[config.mk]
export PLATFORM = asap7
export DESIGN_NAME = rcservo_multi_flat
export DESIGN_NICKNAME = d
export VERILOG_FILES = /design/src/rtl/rcservo_multi_if.sv /design/src/rtl/rcservo_multi.sv /design/src/flat_wrapper.sv
export SDC_FILE = /design/constraint.sdc
export NUM_CORES = 2
export LEC_CHECK = 0
export BUFFER_PORTS_ARGS = -buffer_cell BUFx4_ASAP7_75t_R
export CAP_MARGIN = 10
export CORE_ASPECT_RATIO = 1.25
export CORE_MARGIN = 1
export CORE_UTILIZATION = 50
export CORNER = BC
export DETAILED_ROUTE_END_ITERATION = 10
export PLACE_DENSITY = 0.7
export SETUP_SLACK_MARGIN = 5.0
export SLEW_MARGIN = 20
export SYNTH_ARGS = -nofsm -noshare
export SYNTH_HDL_FRONTEND = slang
export SYNTH_SLANG_ARGS = --single-unit
[constraint.sdc]
# times in ps, capacitances in fF
create_clock -name clk -period 700 [get_ports clk]
set_clock_uncertainty 20 [all_clocks]
set_input_delay 70 -clock clk [delete_from_list [all_inputs] [get_ports clk]]
set_output_delay 70 -clock clk [all_outputs]
set_load 10 [all_outputs]
[src/rtl/rcservo_multi_if.sv]
// rcservo_multi_if: command/feedback/pulse bundle of the multi-channel servo driver.
// master = controller side (drives enables and step commands),
// slave  = servo driver side (returns position feedback, pulses and frame marker).
interface rcservo_multi_if #(
  parameter int NUM_CH = 4
);
  logic [NUM_CH-1:0]    enable;
  logic [32*NUM_CH-1:0] jointFreqCmd;
  logic [32*NUM_CH-1:0] jointFeedback;
  logic [NUM_CH-1:0]    PWM;
  logic                 frame_start;

  modport master (
    output enable,
    output jointFreqCmd,
    input  jointFeedback,
    input  PWM,
    input  frame_start
  );

  modport slave (
    input  enable,
    input  jointFreqCmd,
    output jointFeedback,
    output PWM,
    output frame_start
  );
endinterface

[src/rtl/rcservo_multi.sv]
// rcservo_multi: multi-channel RC servo driver.
// Each channel integrates a signed step-frequency command into a saturating
// position counter; the position maps to a clamped pulse width that is latched
// once per frame. All channels share one frame counter so pulses start together.
// Optional feature macro: RCSERVO_SLEW_EN -- when defined, the latched width moves
// toward its target by at most SLEW_MAX per frame.
module rcservo_multi #(
  parameter int NUM_CH       = 4,
  parameter int SERVO_PERIOD = 480000,
  parameter int SERVO_CENTER = 72000,
  parameter int PULSE_MIN    = 48000,
  parameter int PULSE_MAX    = 96000,
  parameter int SCALE_SHIFT  = 6,
  parameter int POS_LIMIT    = 2000000,
  parameter int SLEW_MAX     = 200
) (
  input logic           clk,
  input logic           rst,
  rcservo_multi_if.slave bus
);

  // Refuse to elaborate with limits that cannot produce a valid pulse.
  if (!(PULSE_MIN <= SERVO_CENTER && SERVO_CENTER <= PULSE_MAX &&
        PULSE_MAX < SERVO_PERIOD && SLEW_MAX >= 0)) begin : g_bad_params
    $error("rcservo_multi: inconsistent pulse/period parameters");
  end

  localparam logic [31:0] FRAME_LAST = 32'(SERVO_PERIOD - 1);

  logic [31:0] frame_cnt_q, frame_cnt_d;
  logic        frame_start_q;
  logic        frame_last;

  // Next frame count: wrap to 0 after the last cycle of the frame.
  always_comb begin
    frame_last  = (frame_cnt_q == FRAME_LAST);
    frame_cnt_d = frame_last ? 32'd0 : frame_cnt_q + 32'd1;
  end

  // Shared frame counter and registered frame marker (aligned with PWM rising edges).
  always_ff @(posedge clk) begin
    if (rst) begin
      frame_cnt_q   <= 32'd0;
      frame_start_q <= 1'b0;
    end else begin
      frame_cnt_q   <= frame_cnt_d;
      frame_start_q <= (frame_cnt_q == 32'd0);
    end
  end

  assign bus.frame_start = frame_start_q;

  for (genvar gi = 0; gi < NUM_CH; gi++) begin : g_ch
    logic signed [31:0] cmd;
    logic        [31:0] mag;
    logic        [31:0] half;
    logic        [31:0] cnt_q, cnt_d;
    logic               phase_q, phase_d;
    logic signed [31:0] fb_q, fb_d;
    logic signed [31:0] fb_sh;
    logic signed [32:0] raw;
    logic        [31:0] target;
    logic        [31:0] width_q, width_d;
    logic               en_lat_q;
    logic               pwm_q;
`ifdef RCSERVO_SLEW_EN
    logic signed [31:0] diff;
`endif

    assign cmd = $signed(bus.jointFreqCmd[32*gi +: 32]);

    // Step generator, position feedback and frame-latched width target.
    always_comb begin
      // |cmd| with the most negative command saturating instead of wrapping.
      if (cmd[31]) begin
        mag = (cmd == 32'sh8000_0000) ? 32'h7FFF_FFFF : 32'(-cmd);
      end else begin
        mag = 32'(cmd);
      end
      half    = mag >> 1;
      cnt_d   = cnt_q;
      phase_d = phase_q;
      fb_d    = fb_q;
      if (bus.enable[gi] && cmd != 32'sd0) begin
        if (cnt_q >= half) begin
          cnt_d   = 32'd0;
          phase_d = ~phase_q;
          // A full step completes on the falling phase; steps past the limit are dropped.
          if (phase_q) begin
            if (!cmd[31] && fb_q < POS_LIMIT) begin
              fb_d = fb_q + 32'sd1;
            end else if (cmd[31] && fb_q > -POS_LIMIT) begin
              fb_d = fb_q - 32'sd1;
            end
          end
        end else begin
          cnt_d = cnt_q + 32'd1;
        end
      end

      // Width target from current position, in 33 bits so the offset cannot wrap.
      fb_sh = fb_q >>> SCALE_SHIFT;
      raw   = $signed(33'(SERVO_CENTER)) + $signed({fb_sh[31], fb_sh});
      if (raw < $signed(33'(PULSE_MIN))) begin
        target = 32'(PULSE_MIN);
      end else if (raw > $signed(33'(PULSE_MAX))) begin
        target = 32'(PULSE_MAX);
      end else begin
        target = raw[31:0];
      end

`ifdef RCSERVO_SLEW_EN
      // Approach the target by at most SLEW_MAX per frame.
      diff = $signed(target) - $signed(width_q);
      if (diff > SLEW_MAX) begin
        width_d = width_q + 32'(SLEW_MAX);
      end else if (diff < -SLEW_MAX) begin
        width_d = width_q - 32'(SLEW_MAX);
      end else begin
        width_d = target;
      end
`else
      width_d = target;
`endif
    end

    // Channel state; width/enable are only sampled on the last frame cycle so a pulse is never altered mid-frame.
    always_ff @(posedge clk) begin
      if (rst) begin
        cnt_q    <= 32'd0;
        phase_q  <= 1'b0;
        fb_q     <= 32'sd0;
        width_q  <= 32'(SERVO_CENTER);
        en_lat_q <= 1'b0;
        pwm_q    <= 1'b0;
      end else begin
        cnt_q   <= cnt_d;
        phase_q <= phase_d;
        fb_q    <= fb_d;
        pwm_q   <= en_lat_q && (frame_cnt_q < width_q);
        if (frame_last) begin
          width_q  <= width_d;
          en_lat_q <= bus.enable[gi];
        end
      end
    end

    assign bus.jointFeedback[32*gi +: 32] = fb_q;
    assign bus.PWM[gi]                    = pwm_q;
  end

endmodule

[src/flat_wrapper.sv]
// flat-port wrapper written by rule: the top's interface ports become plain ports
module rcservo_multi_flat 
#(
  parameter int NUM_CH       = 4,
  parameter int SERVO_PERIOD = 480000,
  parameter int SERVO_CENTER = 72000,
  parameter int PULSE_MIN    = 48000,
  parameter int PULSE_MAX    = 96000,
  parameter int SCALE_SHIFT  = 6,
  parameter int POS_LIMIT    = 2000000,
  parameter int SLEW_MAX     = 200
)
  (clk, rst, bus_enable, bus_jointFreqCmd, bus_jointFeedback, bus_PWM, bus_frame_start);
  rcservo_multi_if #(.NUM_CH(NUM_CH)) bus_i ();
  input logic clk;
  input logic rst;
  input wire logic [$bits(bus_i.enable)-1:0] bus_enable;
  input wire logic [$bits(bus_i.jointFreqCmd)-1:0] bus_jointFreqCmd;
  output wire logic [$bits(bus_i.jointFeedback)-1:0] bus_jointFeedback;
  output wire logic [$bits(bus_i.PWM)-1:0] bus_PWM;
  output wire logic [$bits(bus_i.frame_start)-1:0] bus_frame_start;
  assign bus_i.enable = bus_enable;
  assign bus_i.jointFreqCmd = bus_jointFreqCmd;
  assign bus_jointFeedback = bus_i.jointFeedback;
  assign bus_PWM = bus_i.PWM;
  assign bus_frame_start = bus_i.frame_start;
  rcservo_multi #(.NUM_CH(NUM_CH), .SERVO_PERIOD(SERVO_PERIOD), .SERVO_CENTER(SERVO_CENTER), .PULSE_MIN(PULSE_MIN), .PULSE_MAX(PULSE_MAX), .SCALE_SHIFT(SCALE_SHIFT), .POS_LIMIT(POS_LIMIT), .SLEW_MAX(SLEW_MAX)) u_core (.clk(clk), .rst(rst), .bus(bus_i));
endmodule
[asap7_excerpts/config.mk]
# From asap7/config.mk (excerpt)
# A value set with ?= is a default, which the design's own settings replace.
export DONT_USE_CELLS          = *x1p*_ASAP7* *xp*_ASAP7*
export DONT_USE_CELLS          += SDF* ICG*
export PLACE_DENSITY ?= 0.60
export MIN_ROUTING_LAYER       ?= M2
export MIN_CLK_ROUTING_LAYER   ?= M4
export MAX_ROUTING_LAYER       ?= M7
[asap7_excerpts/tech.lef]
# From asap7/lef/asap7_tech_1x_201209.lef (excerpt)
LAYER M1
  TYPE ROUTING ;
  DIRECTION VERTICAL ;
  PITCH 0.036 ;
  WIDTH 0.018 ;
END M1
LAYER M2
  TYPE ROUTING ;
  DIRECTION HORIZONTAL ;
  WIDTH 0.018 ;
  PITCH 0.045 0.036 ;
END M2
LAYER M3
  TYPE ROUTING ;
  DIRECTION VERTICAL ;
  PITCH 0.036 ;
  WIDTH 0.018 ;
END M3
LAYER M4
  TYPE ROUTING ;
  DIRECTION HORIZONTAL ;
  PITCH 0.048 ;
  WIDTH 0.024 ;
END M4
LAYER M5
  TYPE ROUTING ;
  DIRECTION VERTICAL ;
  PITCH 0.048 ;
  WIDTH 0.024 ;
END M5
LAYER M6
  TYPE ROUTING ;
  DIRECTION HORIZONTAL ;
  PITCH 0.064 ;
  WIDTH 0.032 ;
END M6
LAYER M7
  TYPE ROUTING ;
  DIRECTION VERTICAL ;
  PITCH 0.064 ;
  WIDTH 0.032 ;
  TYPE ROUTING ;
  DIRECTION VERTICAL ;
END M7
# From asap7/lef/asap7sc7p5t_28_R_1x_220121a.lef (excerpt)
SITE asap7sc7p5t
  CLASS CORE ;
  SIZE 0.054 BY 0.270 ;
END asap7sc7p5t
[asap7_excerpts/setRC.tcl]
# From asap7/setRC.tcl (excerpt)
# Resistance in kohm and capacitance in fF, per um of wire. Final timing uses extracted values instead.
set_layer_rc -layer M2 -resistance 4.62311E-02 -capacitance 1.84542E-01
set_layer_rc -layer M3 -resistance 3.63251E-02 -capacitance 1.53955E-01
set_layer_rc -layer M4 -resistance 2.03083E-02 -capacitance 1.89434E-01
set_layer_rc -layer M5 -resistance 1.93005E-02 -capacitance 1.71593E-01
set_layer_rc -layer M6 -resistance 1.18619E-02 -capacitance 1.76146E-01
set_layer_rc -layer M7 -resistance 1.25311E-02 -capacitance 1.47030E-01
set_wire_rc -signal -resistance 3.23151E-02 -capacitance 1.73323E-01
set_wire_rc -clock -resistance 5.13971E-02 -capacitance 1.44549E-01
[asap7_excerpts/cells.lib]
/* An excerpt, not the whole library; the values are those that the flow read. It holds, for a
   selection of cell families, the type with the most instances after synthesis. It also covers part
   of the worst setup path after layout. Some of that path's arcs have their delay table, in full.
   The other tables are samples, cut to their first index points. All files have the units and
   conditions of the first. Everything else is left out. */
/* asap7/lib/NLDM/asap7sc7p5t_INVBUF_RVT_FF_nldm_220122.lib.gz */
library (asap7sc7p5t_INVBUF_RVT_FF_nldm_211120) {
  delay_model : table_lookup;
  capacitive_load_unit (1,ff);
  leakage_power_unit : "1pW";
  time_unit : "1ps";
  voltage_unit : "1V";
  nom_temperature : 0;
  nom_voltage : 0.77;
  operating_conditions (PVT_0P77V_0C) {
    process : 1;
    temperature : 0;
    voltage : 0.77;
  }
  cell (BUFx2_ASAP7_75t_R) {
    area : 0.0729;
    leakage_power () {
      value : 86.9786;
    }
    pin (Y) {
      direction : output;
      function : "A";
      max_capacitance : 92.16;
    }
    pin (A) {
      direction : input;
      capacitance : 0.577042;
    }
  }
  cell (INVx1_ASAP7_75t_R) {
    area : 0.04374;
    leakage_power () {
      value : 32.6162;
    }
    pin (Y) {
      direction : output;
      function : "!A";
      max_capacitance : 46.08;
    }
    pin (A) {
      direction : input;
      capacitance : 0.683716;
    }
  }
}
/* asap7/lib/NLDM/asap7sc7p5t_SIMPLE_RVT_FF_nldm_211120.lib.gz */
library (asap7sc7p5t_SIMPLE_RVT_FF_nldm_250407) {
  lu_table_template (delay_template_7x7) {
    variable_1 : input_net_transition;
    variable_2 : total_output_net_capacitance;
  }
  power_lut_template (power_template_7x7) {
    variable_1 : input_transition_time;
    variable_2 : total_output_net_capacitance;
  }
  cell (AND3x1_ASAP7_75t_R) {
    area : 0.08748;
    cell_leakage_power : 64.4823;
    leakage_power () {
      value : 64.4823;
    }
    pin (Y) {
      direction : output;
      function : "(A * B * C)";
      max_capacitance : 46.08;
      timing () {
        related_pin : "A";
        timing_sense : positive_unate;
        timing_type : combinational;
        cell_rise (delay_template_7x7) {
          index_1 ("5, 10, 20, 40, 80, 160, 320");
          index_2 ("0.72, 1.44, 2.88, 5.76, 11.52, 23.04, 46.08");
          values ( \
            "16.0344, 18.6404, 23.0903, 31.0843, 46.3355, 76.5464, 136.823", \
            "17.3127, 19.9042, 24.3472, 32.3537, 47.6155, 77.8285, 138.107", \
            "19.8466, 22.4517, 26.9087, 34.9106, 50.1874, 80.3965, 140.697", \
            "23.2598, 25.891, 30.4629, 38.6268, 53.9673, 84.1819, 144.492", \
            "28.0943, 30.7526, 35.2763, 43.4149, 58.9087, 89.3045, 149.595", \
            "34.8629, 37.6854, 42.2992, 50.426, 65.7889, 96.2693, 156.899", \
            "44.3464, 47.5245, 52.4611, 60.7998, 76.2058, 106.644, 167.15" \
          );
        }
      }
      internal_power () {
        related_pin : "C";
        rise_power (power_template_7x7) {
          index_1 ("5, 10");
          index_2 ("0.72, 1.44, 2.88");
          values ( \
            "0.362125, 0.371959, 0.383826", \
            "0.351447, 0.361175, 0.373079" \
          );
        }
      }
    }
    pin (A) {
      direction : input;
      capacitance : 0.653322;
    }
    pin (B) {
      direction : input;
      capacitance : 0.612447;
    }
    pin (C) {
      direction : input;
      capacitance : 0.645417;
    }
  }
  cell (NOR3x1_ASAP7_75t_R) {
    area : 0.16038;
    pin (Y) {
      direction : output;
      function : "(!A * !B * !C)";
      max_capacitance : 46.08;
      timing () {
        related_pin : "A";
        timing_sense : negative_unate;
        timing_type : combinational;
        cell_rise (delay_template_7x7) {
          index_1 ("5, 10, 20, 40, 80, 160, 320");
          index_2 ("0.72, 1.44, 2.88, 5.76, 11.52, 23.04, 46.08");
          values ( \
            "6.5491, 8.56408, 12.4378, 19.9998, 34.9844, 64.8903, 124.518", \
            "7.87921, 9.92119, 13.8058, 21.4021, 36.4334, 66.3029, 125.986", \
            "9.55968, 12.2477, 16.7024, 24.3232, 39.3542, 69.2684, 128.99", \
            "11.7696, 15.2238, 20.8781, 30.1026, 45.3081, 75.283, 134.99", \
            "14.5459, 18.9811, 26.3959, 38.2301, 56.8136, 87.3586, 147.068", \
            "18.1054, 23.7526, 33.2829, 48.5728, 72.8269, 110.281, 171.413", \
            "22.2067, 29.6078, 41.7849, 61.4368, 92.863, 141.954, 217.339" \
          );
        }
      }
    }
    pin (A) {
      direction : input;
      capacitance : 1.43523;
    }
    pin (B) {
      direction : input;
      capacitance : 1.39649;
    }
    pin (C) {
      direction : input;
      capacitance : 1.3572;
    }
  }
}
/* asap7/lib/NLDM/asap7sc7p5t_SEQ_RVT_FF_nldm_220123.lib */
library (asap7sc7p5t_SEQ_RVT_FF_nldm_220123) {
  power_lut_template (passive_power_template_7x1) {
    variable_1 : input_transition_time;
  }
  cell (DFFHQNx1_ASAP7_75t_R) {
    area : 0.2916;
    leakage_power () {
      value : 150.698;
    }
    pin (QN) {
      direction : output;
      function : "IQN";
      max_capacitance : 46.08;
    }
    pin (CLK) {
      direction : input;
      capacitance : 0.52201;
      internal_power () {
        when : "(!D * !QN)";
        fall_power (passive_power_template_7x1) {
          index_1 ("5, 10, 20");
          values ( \
            "0.729938, 0.724046, 0.718802" \
          );
        }
      }
    }
    pin (D) {
      direction : input;
      capacitance : 0.62135;
    }
    ff (IQN,IQNN) {
      clocked_on : "CLK";
      next_state : "!D";
    }
  }
}
[Yosys cells after proc, flatten, opt, wreduce, memory -nomap -nowiden]
Index checks and enable logic that the tools add are counted.
Storage, ports and cells
  latch bits: 0
  bits in read-only memories: 0
  logic and storage cells: 146
  memories kept: 0
  RAM bits: 0
  output and inout bits: 133
  register bits: 429
  bits of input ports: 134
Operators by class
  add/sub/neg operators: 21
  bitwise operators: 4
  $mul: 0
  reduce and logical (&&, ||, !) cells: 38
  divide/modulo/power cells: 0
  order comparisons: 24
  shifts and indexed selects: 0
  muxes and demuxes: 28
  eq/ne operators: 5
Operator list (number)
  32-bit two-way mux: 28
  32-bit by 1-bit adder with 32-bit output (second input constant): 5
  33-bit by 18-bit greater-than comparator with 1-bit output (second input constant): 4
  33-bit by 17-bit < comparator with 1-bit output (second input constant): 4
  32-bit by 2-bit adder with 32-bit output (second input constant): 4
  32-bit == test (second input constant): 4
  32-bit by 31-bit >= comparator with 1-bit output: 4
  32-bit by 22-bit greater-than comparator with 1-bit output (second input constant): 4
  32-bit by 22-bit < comparator with 1-bit output (second input constant): 4
  32-bit < comparator: 4
  32-bit negator: 4
  32-bit nonzero test: 4
  32-bit by 2-bit subtractor with 32-bit output (second input constant): 4
  18-bit by 26-bit adder with 27-bit output (first input constant): 4
  32-bit by 19-bit == test with 1-bit output (second input constant): 1
  32-bit logical NOT: 1
  1-bit logical AND: 16
  4-bit AND reduction: 4
  2-bit AND reduction: 4
  2-bit nonzero test: 4
  1-bit logical NOT: 4
  1-bit inverter: 4
  2-bit OR reduction: 1

[Depth between registers and ports, before layout]
  depth after elaboration: 5
  depth in mapped cells: 24
  gate-level depth less buffers: 17

[Worst setup path before layout]
No wires, ideal clock.
  path kind: reg2reg
  start: register u_core.g_ch[2].fb_q[16]
  end: register u_core.g_ch[2].fb_q[30]
  cell stages (with the launch flop): 25
  setup slack: 86.7 ps
  arrival time: 581.8 ps
  setup time: 11.5 ps
  clock period less this slack: 613.3 ps
  path through: DFFHQNx1 > BUFx2 > INVx1 > OR5x1 > OA211x2 > BUFx2 > OR2x2 > BUFx2 > INVx1 > BUFx2 > BUFx2 > BUFx2 > BUFx2 > FAx1 > OR3x1 > OR3x1 > OR2x2 > OA31x2 > AO221x1 > AO22x1 > OA21x2 > OR3x1 > OAI21x1 > AND3x1 > NOR3x1
Between the ends
  cells in the longest elaborated chain, start to end: 4
  elaborated cells between the ends (all ways): 10
  classes of those cells: add/sub: 2; order compare: 2; mux: 2; reduce/logical: 4
Ends and longest elaborated chain
  from (decl): line rcservo_multi.sv:59  | logic signed [31:0] fb_q, fb_d;
  from (signal assigned): line rcservo_multi.sv:132  | fb_q <= 32'sd0;
  from (signal assigned): line rcservo_multi.sv:139  | fb_q <= fb_d;
  32-bit by 22-bit greater-than comparator with 1-bit output or 32-bit by 22-bit < comparator with 1-bit output (tied branches): line rcservo_multi.sv:92, rcservo_multi.sv:90
  1-bit logical AND, on equally long branches: line rcservo_multi.sv:92, rcservo_multi.sv:90
  2-bit nonzero test (no line)
  4-bit AND reduction (no line)
Parallel ways exist; a longest one is shown, timed or not. The select of a mux whose other input is x is not followed.
A chain may end at the register's enable or synchronous reset.

[Worst setup path in the final report]
  start: input bus_jointFreqCmd[98]
  end: register u_core.g_ch[3].fb_q[6]
Between the ends
  cells in the longest elaborated chain, start to end: 5
  elaborated cells between the ends (all ways): 8
  classes of those cells: add/sub: 1; order compare: 1; eq/ne: 1; mux: 2; reduce/logical: 3
Ends and longest elaborated chain
  from (decl): line flat_wrapper.sv:18  | input wire logic [$bits(bus_i.jointFreqCmd)-1:0] bus_jointFreqCmd;
  32-bit negator or 32-bit == test (tied branches): line rcservo_multi.sv:76  | mag = (cmd == 32'sh8000_0000) ? 32'h7FFF_FFFF : 32'(-cmd);
  32-bit two-way mux: line rcservo_multi.sv:76
  32-bit two-way mux: line rcservo_multi.sv:75  | if (cmd[31]) begin
  32-bit by 31-bit >= comparator with 1-bit output: line rcservo_multi.sv:85  | if (cnt_q >= half) begin
  4-bit AND reduction (no line) *
  to (signal assigned): line rcservo_multi.sv:132
  to (signal assigned): line rcservo_multi.sv:139
  to (decl): line rcservo_multi.sv:59
Mark *: on every way between the ends. The rest lies on a longest branch, timed or not.

[Use of the excerpt's cells after synthesis]
Cells by type
  INVx1: number 366, total area 16.009 sq um
  DFFHQNx1: number 361, total area 105.268 sq um
  AND3x1: number 340, total area 29.743 sq um
  BUFx2: number 321, total area 23.401 sq um
  NOR3x1: number 37, total area 5.934 sq um
  types not in the excerpt (39): number 2785, total area 309.898 sq um
  total: number 4210, total area 490.252 sq um

[Cell delays on the worst setup path of the routed design]
Extracted parasitics: loads include the wires, and delays are computed at the effective capacitance, not at the whole load.
Launch
  path kind: in2reg
  input arrival: 70.0 ps
Arcs
  BUFx4: timing arc A->Y, edge in and out fall->fall, wire delay to the input 0.0 ps, input slew 0.1 ps, fanout 6, output load 5.92 fF, cell delay 20.0 ps
  OR5x1: timing arc C->Y, edge in and out fall->fall, wire delay to the input 0.5 ps, input slew 13.4 ps, fanout 14, output load 13.53 fF, cell delay 66.7 ps
  NOR3x1: timing arc A->Y, edge in and out fall->rise, wire delay to the input 1.2 ps, input slew 77.7 ps, fanout 14, output load 10.22 fF, cell delay 51.4 ps
  AND3x1: timing arc A->Y, edge in and out rise->rise, wire delay to the input 0.8 ps, input slew 81.0 ps, fanout 15, output load 13.60 fF, cell delay 62.2 ps
  BUFx3: timing arc A->Y, edge in and out rise->rise, wire delay to the input 1.6 ps, input slew 90.2 ps, fanout 11, output load 9.82 fF, cell delay 32.8 ps
  OR4x1: timing arc A->Y, edge in and out rise->rise, wire delay to the input 1.1 ps, input slew 25.6 ps, fanout 2, output load 1.90 fF, cell delay 17.5 ps
  AO22x1: timing arc A2->Y, edge in and out rise->rise, wire delay to the input 0.2 ps, input slew 14.4 ps, fanout 2, output load 2.58 fF, cell delay 24.5 ps
  AOI211x1: timing arc C->Y, edge in and out rise->fall, wire delay to the input 0.2 ps, input slew 20.4 ps, fanout 2, output load 1.54 fF, cell delay 12.0 ps
  OA211x2: timing arc C->Y, edge in and out fall->fall, wire delay to the input 0.2 ps, input slew 24.1 ps, fanout 1, output load 0.50 fF, cell delay 31.5 ps
  OA211x2: timing arc B->Y, edge in and out fall->fall, wire delay to the input 0.0 ps, input slew 8.9 ps, fanout 2, output load 1.42 fF, cell delay 26.7 ps
  OA21x2: timing arc A2->Y, edge in and out fall->fall, wire delay to the input 0.1 ps, input slew 11.0 ps, fanout 24, output load 22.84 fF, cell delay 41.6 ps
  BUFx6f: timing arc A->Y, edge in and out fall->fall, wire delay to the input 3.9 ps, input slew 67.9 ps, fanout 19, output load 18.41 fF, cell delay 30.5 ps
  AND2x2: timing arc A->Y, edge in and out fall->fall, wire delay to the input 6.6 ps, input slew 30.6 ps, fanout 1, output load 1.02 fF, cell delay 21.9 ps
  XNOR2x2: timing arc B->Y, edge in and out fall->rise, wire delay to the input 0.1 ps, input slew 6.8 ps, fanout 1, output load 0.62 fF, cell delay 19.5 ps
  AND2x2: timing arc B->Y, edge in and out rise->rise, wire delay to the input 0.0 ps, input slew 7.3 ps, fanout 1, output load 0.67 fF, cell delay 13.9 ps
End of the path
  arrival time: 559.4 ps
  data required time: 740.4 ps
  setup slack: 181.0 ps

==> flow_summary.toml <==
[status]
status = "finished clean"

[synth]
synth_top_area_frac = 0.215
avgSynthCellArea_um2 = 0.116
syn_area_um2 = 490
async_reset_ff_frac = 0
yosysWarnings = 1
synth.most_common_cell = "INVx1"
synth_largest_area_cell = "DFFHQNx1"
ys_types = 44
syn_inst = 4210
yosysSeqAreaShare = 0.215
synthSimpleGateAreaFrac = 0.343
synthesis.nets = 4348
synth_area_leaders = "DFFHQNx1 (21%), XNOR2x2 (7.0%), AND3x1 (6.1%)"
synth_commonest_cells = "INVx1 (366), DFFHQNx1 (361), AND3x1 (340), BUFx2 (321), OR3x1 (296)"
synth_ff_type = "DFFHQNx1"
synth_comb_area_leader = "simple AND/OR/NAND/NOR gates"
synth_compound_area_frac = 0.247
synth_xor_area_frac = 0.0968
ys_ff_latch = 361
yosys.area_share.adder = 0.0153

[placement]
io_buffers = 266
place_area_um2 = 504
dp_hpwl_mm = 8.39
gp_congestion = 0.591

[setup_path]
path_max_fanout = 24
path_cells = "BUFx4 > OR5x1 > NOR3x1 > AND3x1 > BUFx3 > OR4x1 > AO22x1 > AOI211x1 > OA211x2 > OA211x2 > OA21x2 > BUFx6f > AND2x2 > XNOR2x2 > AND2x2"
crit_slowest_cell = "OR5x1"
ff2ff_path_depth = 16
r2r_slack_ps = 185
startpoint = "bus_jointFreqCmd[98]"
regToRegStartpoint = "u_core.g_ch[1].fb_q[20]"
required_ps = 740
crit_type = "in -> reg"
arrival_ps = 559
crit_path_end = "u_core.g_ch[3].fb_q[6]"
start_kind = "input port"
cp-end-kind = "flip-flop"
crit_path_max_incr_delay_ps = 67
timing.rr.end = "u_core.g_ch[1].fb_q[24]"

[grt]
globalRouteOverflowTotal = 0
grt_usage = 0.116
grt_pass1_vias = 34300
grt_start_max_net_pins = 70
grt_first_pass_wirelength_mm = 17.3

[die]
rows = 129
die_h_um = 37.0
die-width_um = 30.0
start_util = 0.503
num_io_pins = 267
dieArea_um2 = 1110
fp.coreArea_um2 = 974

[cts]
clkSlewWorstSetupHoldPaths_ps = 17
root_buffer = "BUFx8"
ctsLongestPathBuffers = 3
cts_tree = "done"
hold_buffers = 0
clk_latency_ps = 72
clock_sinks = 361
postCtsSetupRepairBufs = 0
htree_levels = 1
cts_buffers = 21
cts_resized = 0

[route]
drcViolationCount = 0
route.detailed.wl_per_inst_um = 2.48
vias = 38500
via_per_inst = 8.52
drtPass1Iterations = 4
drt_iter0_drc = 883
drtAntennaViolNets = 0
routed_wl_mm = 11.2

[pwr]
total_leakage_power_nw = 355
vdd_ir_drop_max_v = 0.00189
power.density_nw_per_um2 = 3350

[finish]
final_util = 0.527
drive_gt1_frac = 0.340
antenna_cells = 0
nets = 4326
n_fill_cell = 5349
finalInstanceArea_um2 = 513
syn_to_final_growth_pct = 4.73

[timing]
period_share = 0.741
fmax_mhz = 1930
finalHoldViolCount = 0
fin_crit_ps = 519
setup_viol = 0
tightest_slew_ps = 177
slew_headroom = 0.446
rsz0062_at_grt = "no"
finalSetupTns_ps = 0
finalMaxSlewViolations = 0

[run]
drv_cap = 0

[min_path]
worstHoldStart = "bus_enable[0]"
hold_path_class = "in -> reg"
-- worst min-delay path by stage --
stage | slack, ps | cells past startpoint | endpoint
after CTS | 3 | 2 | u_core.g_ch[0].en_lat_q
final | 7 | 2 | u_core.g_ch[0].en_lat_q
after detailed placement | 15 | 1 | u_core.g_ch[1].width_q[0]
after global routing | 3 | 2 | u_core.g_ch[0].en_lat_q
after global placement | 15 | 1 | u_core.g_ch[2].width_q[16]
after floorplan | 14 | 1 | u_core.g_ch[0].width_q[5]
-- worst max-delay path, delay by kind of cell --
family                 cells  cell delay [ps]
XOR/XNOR                   1               20
buffers and inverters      3               83
AND/OR/NAND/NOR            6              234
AO/OA/AOI/OAI              5              136
-- through the flow --
stage	instances	setup slack (ps)	power [mW]	hold WS (ps)
floorplan	4210	86.7	1.06	13.8
global placement	4488	115	1.12	15.1
detailed placement	4488	111	1.12	15.2
CTS	4525	192	1.73	2.65
global route	4525	174	1.76	2.52
finish	4525	181	1.72	6.79
-- where the power goes --
part	total (mW)	switching, mW	internal [mW]
Sequential	0.783	0.00399	0.779
Combinational	0.311	0.153	0.157
Clock	0.625	0.301	0.324
-- flip-flops by register name, summed over array words and instances (netlist names) --
signal and flops:
u_core.g_ch.fb_q 128, u_core.g_ch.phase_q 4, u_core.g_ch.cnt_q 120, u_core.bus.frame_start 1, u_core.g_ch.en_lat_q 4, u_core.g_ch.pwm_q 4
u_core.g_ch.width_q 68, u_core.frame_cnt_q 32
-- cells in the final DEF (no fill, tap or decap), types with 32 or more instances in the layout --
cell type / count
AND2x2: 180
AND3x1: 340
AND4x1: 122
AND5x1: 52
AO21x1: 198
AO22x1: 32
AOI21x1: 104
BUFx4: 266
DFFHQNx1: 361
INVx1: 365
MAJx2: 51
NAND2x1: 198
NOR2x1: 114
NOR3x1: 37
OA211x2: 85
OA21x2: 236
OA31x2: 38
OAI21x1: 147
OAI22x1: 40
OR2x2: 149
OR3x1: 296
OR4x1: 175
OR5x1: 89
XNOR2x2: 213
XOR2x2: 83
-- final cells by class --
type                    count  area (um2)  share of cell area
multi-input cells        3144         344               0.670
flip-flops and latches    361         105               0.205
repair buffers            294        29.8              0.0580
inverters                 366        16.0              0.0312
well taps                 323        9.42              0.0183
clock buffers              28        7.83              0.0152
clock inverters             9        1.21             0.00236
-- layer usage --
| metal | vias to the layer above | wire length (um) | GRT usage | part of all wire |
|---|---|---|---|---|
| M6 | 0 | 1 | 0 | 0.000089 |
| M3 | 1955 | 5820 | 0.257 | 0.52 |
| M5 | 2 | 241 | 0.0174 | 0.021 |
| M2 | 21300 | 4260 | 0.266 | 0.38 |
| M7 | - | 0 | 0 | 0 |
| M1 | 15100 | - | - | - |
| M4 | 210 | 902 | 0.0193 | 0.080 |
-- cells by family after synthesis --
family                   count (synthesis)
AO/OA/AOI/OAI                         1018
XOR/XNOR                               296
adder cells (fa/ha/maj)                 55
buffers and inverters                  705
flip-flops                             361
AND/OR/NAND/NOR                       1775
(Power assumes the default switching activity.)
